<file path="config.mk">
export PLATFORM = ihp-sg13g2
export DESIGN_NAME = core_inst_queue_flat
export DESIGN_NICKNAME = d
export VERILOG_FILES = /design/src/rtl/core_inst_queue_if.sv /design/src/rtl/core_inst_queue.sv /design/src/flat_wrapper.sv
export SDC_FILE = /design/constraint.sdc
export NUM_CORES = 2
export LEC_CHECK = 0
export ABC_AREA = 1
export BUFFER_PORTS_ARGS = -buffer_cell sg13g2_buf_2
export CORE_ASPECT_RATIO = 2
export CORE_MARGIN = 20
export CORE_UTILIZATION = 45
export CTS_CLUSTER_DIAMETER = 60
export DETAILED_ROUTE_END_ITERATION = 6
export PLACE_DENSITY = 0.67
export SLEW_MARGIN = 10
export SYNTH_ARGS = -nofsm -noshare
export SYNTH_HDL_FRONTEND = slang
export SYNTH_SLANG_ARGS = --single-unit
</file>
<file path="constraint.sdc">
create_clock -name clk -period 1.61 [get_ports clk]
set_input_delay 0.2415 -clock clk [delete_from_list [all_inputs] [get_ports clk]]
set_output_delay 0.2415 -clock clk [all_outputs]
set_load 0.01 [all_outputs]
</file>
<file path="src/rtl/core_inst_queue_if.sv">
// Fetch/decode handshake bundle for the instruction queue.
// master = fetch + decode side, slave = the queue itself.
interface core_inst_queue_if #(
    parameter int ATTACHED_INFO_WIDTH    = 32,
    parameter int F2_ATTACHED_INFO_WIDTH = 32
);
    logic                                         flush_i;
    logic [1:0]                                   valid_i;
    logic [1:0][31:0]                             inst_i;
    logic [31:0]                                  pc_i;
    logic [ATTACHED_INFO_WIDTH-1:0]               attached_i;
    logic [F2_ATTACHED_INFO_WIDTH-1:0]            f2_attached_i;
    logic                                         ready_o;
    logic [1:0]                                   valid_o;
    logic [1:0][31:0]                             inst_o;
    logic [1:0][31:0]                             pc_o;
    logic [1:0][ATTACHED_INFO_WIDTH-1:0]          attached_o;
    logic [1:0][F2_ATTACHED_INFO_WIDTH-1:0]       f2_attached_o;
    logic [1:0]                                   ready_i;

    modport master (
        output flush_i, valid_i, inst_i, pc_i, attached_i, f2_attached_i, ready_i,
        input  ready_o, valid_o, inst_o, pc_o, attached_o, f2_attached_o
    );

    modport slave (
        input  flush_i, valid_i, inst_i, pc_i, attached_i, f2_attached_i, ready_i,
        output ready_o, valid_o, inst_o, pc_o, attached_o, f2_attached_o
    );
endinterface

</file>
<file path="src/rtl/core_inst_queue.sv">
// Instruction queue between fetch F2 and decode: compacts up to two words per
// packet into a circular buffer and presents the two oldest entries to decode.
module core_inst_queue #(
    parameter int DEPTH                  = 8,
    parameter int ATTACHED_INFO_WIDTH    = 32,
    parameter int F2_ATTACHED_INFO_WIDTH = 32
) (
    input  logic              clk,
    input  logic              rst,
    core_inst_queue_if.slave  q
);
    localparam int PTR_W = $clog2(DEPTH);
    localparam logic [PTR_W:0] CNT_ONE = (PTR_W+1)'(1);
    localparam logic [PTR_W:0] CNT_HI  = (PTR_W+1)'(DEPTH-2);

    typedef struct packed {
        logic [31:0]                        inst;
        logic [29:0]                        pc_word;
        logic [ATTACHED_INFO_WIDTH-1:0]     attached;
        logic [F2_ATTACHED_INFO_WIDTH-1:0]  f2_attached;
    } entry_t;

    // Head entries must be visible the cycle after they are written, so the
    // array is read asynchronously.
    entry_t mem [DEPTH];

    logic [PTR_W-1:0] rptr_reg;
    logic [PTR_W-1:0] wptr_reg;
    logic [PTR_W:0]   cnt_reg;
    logic [PTR_W-1:0] wptr_inc;

    logic       push_en;
    logic       push_two;
    logic       pop0;
    logic       pop1;
    logic [1:0] push_cnt;
    logic [1:0] pop_cnt;
    entry_t     slot_wdata [2];
    entry_t     first_wdata;
    logic       unused_pc_bits;

    assign unused_pc_bits = ^q.pc_i[2:0];

    generate
        for (genvar gi = 0; gi < 2; gi++) begin : g_wslot
            assign slot_wdata[gi] = '{
                inst:        q.inst_i[gi],
                pc_word:     {q.pc_i[31:3], (gi == 1)},
                attached:    q.attached_i,
                f2_attached: q.f2_attached_i
            };
        end
    endgenerate

    assign q.ready_o    = (cnt_reg <= CNT_HI);
    assign q.valid_o[0] = (cnt_reg >= CNT_ONE);
    assign q.valid_o[1] = (cnt_reg > CNT_ONE);

    assign push_en  = (|q.valid_i) && q.ready_o && !q.flush_i;
    assign push_two = q.valid_i[0] && q.valid_i[1];
    assign push_cnt = !push_en ? 2'd0 : (push_two ? 2'd2 : 2'd1);

    // A lone slot1 word is compacted down to the write pointer.
    assign first_wdata = q.valid_i[0] ? slot_wdata[0] : slot_wdata[1];
    assign wptr_inc    = wptr_reg + PTR_W'(1);

    assign pop0    = q.ready_i[0] && q.valid_o[0];
    assign pop1    = pop0 && q.ready_i[1] && q.valid_o[1];
    assign pop_cnt = pop1 ? 2'd2 : (pop0 ? 2'd1 : 2'd0);

    always_ff @(posedge clk) begin
        if (rst || q.flush_i) begin
            rptr_reg <= '0;
            wptr_reg <= '0;
            cnt_reg  <= '0;
        end else begin
            rptr_reg <= rptr_reg + PTR_W'(pop_cnt);
            wptr_reg <= wptr_reg + PTR_W'(push_cnt);
            cnt_reg  <= cnt_reg + (PTR_W+1)'(push_cnt) - (PTR_W+1)'(pop_cnt);
        end
    end

    // Data entries are never cleared; the count alone says what is live.
    always_ff @(posedge clk) begin
        if (!rst && push_en) begin
            mem[wptr_reg] <= first_wdata;
            if (push_two) begin
                mem[wptr_inc] <= slot_wdata[1];
            end
        end
    end

    generate
        for (genvar gi = 0; gi < 2; gi++) begin : g_rslot
            logic [PTR_W-1:0] ridx;
            assign ridx                = rptr_reg + PTR_W'(gi);
            assign q.inst_o[gi]        = mem[ridx].inst;
            assign q.pc_o[gi]          = {mem[ridx].pc_word, 2'b00};
            assign q.attached_o[gi]    = mem[ridx].attached;
            assign q.f2_attached_o[gi] = mem[ridx].f2_attached;
        end
    endgenerate
endmodule

</file>
<file path="src/flat_wrapper.sv">
// flat-port wrapper written by rule: the top's interface ports become plain ports
module core_inst_queue_flat 
#(
    parameter int DEPTH                  = 8,
    parameter int ATTACHED_INFO_WIDTH    = 32,
    parameter int F2_ATTACHED_INFO_WIDTH = 32
)
  (clk, rst, q_flush_i, q_valid_i, q_inst_i, q_pc_i, q_attached_i, q_f2_attached_i, q_ready_i, q_ready_o, q_valid_o, q_inst_o, q_pc_o, q_attached_o, q_f2_attached_o);
  core_inst_queue_if #(.ATTACHED_INFO_WIDTH(ATTACHED_INFO_WIDTH), .F2_ATTACHED_INFO_WIDTH(F2_ATTACHED_INFO_WIDTH)) q_i ();
  input  logic clk;
  input  logic rst;
  input wire logic [$bits(q_i.flush_i)-1:0] q_flush_i;
  input wire logic [$bits(q_i.valid_i)-1:0] q_valid_i;
  input wire logic [$bits(q_i.inst_i)-1:0] q_inst_i;
  input wire logic [$bits(q_i.pc_i)-1:0] q_pc_i;
  input wire logic [$bits(q_i.attached_i)-1:0] q_attached_i;
  input wire logic [$bits(q_i.f2_attached_i)-1:0] q_f2_attached_i;
  input wire logic [$bits(q_i.ready_i)-1:0] q_ready_i;
  output wire logic [$bits(q_i.ready_o)-1:0] q_ready_o;
  output wire logic [$bits(q_i.valid_o)-1:0] q_valid_o;
  output wire logic [$bits(q_i.inst_o)-1:0] q_inst_o;
  output wire logic [$bits(q_i.pc_o)-1:0] q_pc_o;
  output wire logic [$bits(q_i.attached_o)-1:0] q_attached_o;
  output wire logic [$bits(q_i.f2_attached_o)-1:0] q_f2_attached_o;
  assign q_i.flush_i = q_flush_i;
  assign q_i.valid_i = q_valid_i;
  assign q_i.inst_i = q_inst_i;
  assign q_i.pc_i = q_pc_i;
  assign q_i.attached_i = q_attached_i;
  assign q_i.f2_attached_i = q_f2_attached_i;
  assign q_i.ready_i = q_ready_i;
  assign q_ready_o = q_i.ready_o;
  assign q_valid_o = q_i.valid_o;
  assign q_inst_o = q_i.inst_o;
  assign q_pc_o = q_i.pc_o;
  assign q_attached_o = q_i.attached_o;
  assign q_f2_attached_o = q_i.f2_attached_o;
  core_inst_queue #(.DEPTH(DEPTH), .ATTACHED_INFO_WIDTH(ATTACHED_INFO_WIDTH), .F2_ATTACHED_INFO_WIDTH(F2_ATTACHED_INFO_WIDTH)) u_core (.clk(clk), .rst(rst), .q(q_i));
endmodule
</file>
# [Word level (Yosys, flattened, before mapping)]
# Memories as Yosys holds them, arrays and structs flattened. A register that Yosys moved wholly into a read port is not among the register bits.
# Index checks and enable logic that the tools add are counted.
[totals] reg_bits=10 memories=1 output_inout_bits=259 latch_bits=0 elab_cells=35 romBits=0 mem_bits_rw=1008
[memory_table] name="u_core.mem" words=8 width=126 read_ports=2 rd_ports_with_merged_regs=1 write_ports=2 line="core_inst_queue.sv:25" text="entry_t mem [DEPTH];"
[classes] muxes=11 bitwise_logic=0 n_lt_le_gt_ge=3 div_mod_pow=0 n_eq_ne=0 n_shift=0 multipliers=0 n_reduce_logical=11 addsub=6
[op_table] op="two-way mux 126 bit" count=1
[op_table] op="logical AND 1 bit" count=7
[op_table] op="adder 3 x 1 -> 3 bit (second input constant)" count=2
[op_table] op="adder 3 x 2 -> 3 bit" count=2
[op_table] op="two-way mux 1 bit" count=6
[op_table] op="two-way mux 2 bit" count=3
[op_table] op="adder 4 x 2 -> 4 bit" count=1
[op_table] op=">= comparator 4 x 1 -> 1 bit (second input constant)" count=1
[op_table] op="> comparator 4 x 1 -> 1 bit (second input constant)" count=1
[op_table] op="less-or-equal comparator 4 x 3 -> 1 bit (second input constant)" count=1
[op_table] op="subtractor 4 x 2 -> 4 bit" count=1
[op_table] op="two-way mux 3 bit" count=1
[op_table] op="zero test 1 bit" count=2
[op_table] op="OR reduction 2 bit" count=1
[op_table] op="logical OR 1 bit" count=1

# [Longest topological paths before layout]
[depth] depth_word=7 depth_mapped=17 depth_no_buf=13

# [Worst setup path after synthesis]
# No wires, ideal clock.
[synth_path] kind="reg2reg" startpoint="register u_core.cnt_reg[2]" endpoint="memory u_core.mem[3][85] in the netlist's numbering" stages_incl_launch_ff=18 arrival_time_ps=1429 required_time_ps=1483 n_path_buf=7 slack_ps=54 setup_time_ps=127 period_less_slack_ps=1556 path_cell_list="dfrbpq_1 > buf_8 > nand3_1 > nand3_1 > a21oi_2 > inv_2 > nor2_2 > nand2_2 > nor2b_2 > buf_8 > and2_1 > buf_8 > nor2_1 > buf_4 > buf_16 > buf_16 > buf_16 > o21ai_1"
[synth_rtl] item="start: declaration" line="core_inst_queue.sv:29" text="logic [PTR_W:0] cnt_reg;"
[synth_rtl] item="start signal: assignment" line="core_inst_queue.sv:79" text="cnt_reg <= cnt_reg + (PTR_W+1)'(push_cnt) - (PTR_W+1)'(pop_cnt);"
[synth_rtl] item="end: declaration" line="core_inst_queue.sv:25"

# [Final worst setup path]
[layout_path] startpoint="register u_core.rptr_reg[1]" endpoint="output q_f2_attached_o[45]"
[layout_between] elab_chain_len=2
[layout_lines] item="start: declaration" line="core_inst_queue.sv:27" text="logic [PTR_W-1:0] rptr_reg;"
[layout_lines] item="start signal: assignment" line="core_inst_queue.sv:77" text="rptr_reg <= rptr_reg + PTR_W'(pop_cnt);"
[layout_lines] item="adder 3 x 1 -> 3 bit" line="core_inst_queue.sv:96" text="assign ridx = rptr_reg + PTR_W'(gi);"
[layout_lines] item="memory read (8 x 126 bit)"
[layout_lines] item="end: declaration" line="flat_wrapper.sv:24" text="output wire logic [$bits(q_i.f2_attached_o)-1:0] q_f2_attached_o;"
# No other way between the ends.

==> flow_summary.yaml <==
cts:
  cts-htree-levels: 5
  cts_buffer_depth: 4
  cts-root-buf: "buf_16"
  insertion_delay_ns: 0.43
  clkTransAtPathRegs_ns: 0.02
  cts_tree: "built"
  cts.sinks: 1018
  cts_made_buffers: 179
global_route:
  overflow: 0
  grt_use_total_pct: 13.8
  grt_pass1_vias: 52100
  grt_pass1_wl_um: 411000
  antenna_found_initial: 0
  grt_max_degree: 17
routing:
  vias: 57100
  drt_iter0_markers: 5289
  post_drt_wl_per_cell_um: 33.9
  ant_nets: 0
  drt-pass1-iter-count: 7
  vias_per_cell: 6.63
  drc_errors: 0
  wl_um: 292000
pwr:
  p_clk_share_pct: 33.8
  peakVddDrop_mv: 22.9
  swShare_pct: 20.3
  p_int_mw: 58.6
  powerDensity_mw_per_mm2: 522
  totalPowerFinal_mw: 73.6
  comb_power_share_pct: 13.1
  seq_power_share_pct: 53.1
  p_switching_mw: 15.0
  p_leak_nw: 6020
cells_and_area:
  area_growth_pct: 44.5
  design_area_mm2: 0.141
  n_antenna_cell: 0
  largest_reg_flops: 1008
  layout-drive-gt1-share_pct: 21.9
  nets: 8774
  final_core_util_pct: 65.5
yosys:
  ys_seq_elements: 1018
  avgSynthCellArea_um2: 15.7
  synth_compound_area_share_pct: 23.4
  synthCells: 6227
  synth.area.mux_share_pct: 0.596
  yosys.area_share.simple_pct: 16.0
  synth.area.top_cells: "dfrbpq_1, nand2_1, o21ai_1, a22oi_1, a221oi_1"
  synth_warnings: 1
  synth.distinct_cells: 32
  synthXorXnorAreaFrac_pct: 0.0447
  synth_comb_area_leader: "compound AO/OA/AOI/OAI gates"
  yosysTopAreaCellShare_pct: 51.2
  syn_area_mm2: 0.0975
  yosysTopAreaCell: "dfrbpq_1"
  seq_area_frac_synth_pct: 51.2
placement:
  gp_congestion: 0.549
  io_buffers: 418
  dpl_cell_area_mm2: 0.118
  dp_hpwl_um: 219000
timing:
  hold_viol: 0
  tns_ns: -125.86
  period_share_pct: 120
  tightest_slew_ns: 0.325
  rsz0062_at_grt: "true"
  skew_ns: 0.0158
  setup_viol: 1108
  max_slew_margin_pct: 87.0
  fin_crit_ns: 1.93
  slew_violations: 0
  drv_fanout: 1
  whs_ns: 0.155
  fin_ws_ns: -0.324
  fmax_ghz: 0.517
die:
  die_x_um: 369
  fp.dieH_um: 698
  die_area_mm2: 0.258
  start_util_pct: 45.3
  tap-cell-count: 0
  num_rows: 173
  ios: 426
  core_mm2: 0.215
run_status:
  status: "finished with violations"
  violations: "fanout limit, setup timing"
worst_setup_path:
  path_max_fanout: 6
  startpoint_type: "flop"
  endpoint_kind: "output pin"
  required_ns: 1.37
  worstPathArrival_ns: 1.69
  r2r_cells: 14
  worstSetupPathType: "flop to output pin"
worst_hold_path:
  min_path_cells: 3
  worstHoldPathType: "input pin to flop"
job:
  drv_cap: 0
layout make-up:
| type | count | area, um^2 |
|---|---|---|
| Fill cell | 9885 | 74100 |
| Sequential cell | 1018 | 49900 |
| Multi-Input combinational cell | 4181 | 40200 |
| Timing Repair Buffer | 1819 | 32900 |
| Clock buffer | 183 | 8280 |
| Tie cell | 1022 | 7420 |
| Inverter | 386 | 2180 |
| Clock inverter | 8 | 52.6 |
cells in the final DEF (no fill, tap or decap), drive strengths merged, types with 15 or more instances in the layout:
cell	count
inv	394
a22oi	699
and3	84
nand2	1275
dfrbpq	1018
o21ai	938
nor2b	96
or2	70
buf	1999
and2	46
a21o	15
a21oi	196
a221oi	324
mux2	32
nand3	161
nor2	216
tiehi	1018
synth_stat cells:
library cell / instances
a22oi_1: 699
nor2_2: 1
nand3_1: 161
a221oi_1: 324
dfrbpq_1: 1018
xnor2_1: 3
nand2_1: 1274
nor2b_1: 95
buf_4: 164
or2_1: 70
and2_1: 46
mux2_1: 32
tiehi: 1
buf_16: 3
a21oi_2: 1
nor4_1: 9
buf_8: 28
a21o_1: 15
nor3_1: 5
tielo: 1
buf_1: 371
a21oi_1: 195
nand2b_1: 2
o21ai_1: 938
inv_1: 381
buf_2: 74
inv_2: 5
nand2_2: 1
and3_1: 84
nor2b_2: 1
nor2_1: 215
nand4_1: 10
final timing paths:
path                            startpoint                      endpoint  slack [ns]
max reg2reg   u_core.cnt_reg[2]$_SDFF_PP0_  u_core.mem[5][111]$_DFFE_PP_       -0.21
min                       q_attached_i[24]   u_core.mem[4][56]$_DFFE_PP_        0.16
min reg2reg    u_core.mem[7][53]$_DFFE_PP_   u_core.mem[7][53]$_DFFE_PP_        0.29
max          u_core.rptr_reg[1]$_SDFF_PP0_           q_f2_attached_o[45]       -0.32
metal layers:
| metal | track usage, % | routed length (um) | vias to the layer above |
|---|---|---|---|
| Metal5 | 0 | 215 | - |
| Metal4 | 2.24 | 32700 | 42 |
| Metal3 | 18.6 | 109000 | 3910 |
| Metal2 | 36.4 | 150000 | 26600 |
| Metal1 | - | - | 26600 |
cell families after synthesis:
| logic type | count (synthesis) |
|---|---|
| and+or+nand+nor | 1974 |
| AOI/OAI and AO/OA | 2172 |
| buffers and inverters | 1026 |
| other | 2 |
| muxes | 32 |
| DFF | 1018 |
| xor gates and xnor gates | 3 |
critical path: stages (launching register included):
cell	delay, ns
dfrbpq_2	0.22
nand2_2	0.11
inv_4	0.07
buf_8	0.09
buf_8	0.10
buf_8	0.09
buf_2	0.10
a22oi_1	0.07
and2_1	0.10
o21ai_1	0.19
buf_2	0.14
stage by stage:
step	std cells	worst slack [ns]
3_5_place_dp	8206	-0.437
2_1_floorplan	7247	0.0538
5_1_grt	8617	-0.565
3_3_place_gp	8198	-0.316
4_1_cts	8449	-0.463
6_report	8617	-0.324
power by group through the flow:
stage	combinational (mW)	clock [mW]	sequential (mW)
floorplan	4.58	0	38.6
global placement	8.17	0	39.2
detailed placement	8.34	0	39.3
CTS	8.81	24.9	39.0
global route	10.5	25.9	39.3
finish	9.66	24.9	39.1
what timing repair did:
action | in CTS | in global routing
hold buffers | 3 | 0
resized for setup | 469 | 877
endpoints found under the hold margin | 3 | 0
setup buffers | 55 | 186
setup endpoints to repair | 718 | 1245
pin swaps | 123 | 207
Power figures use the tool's default switching activity.
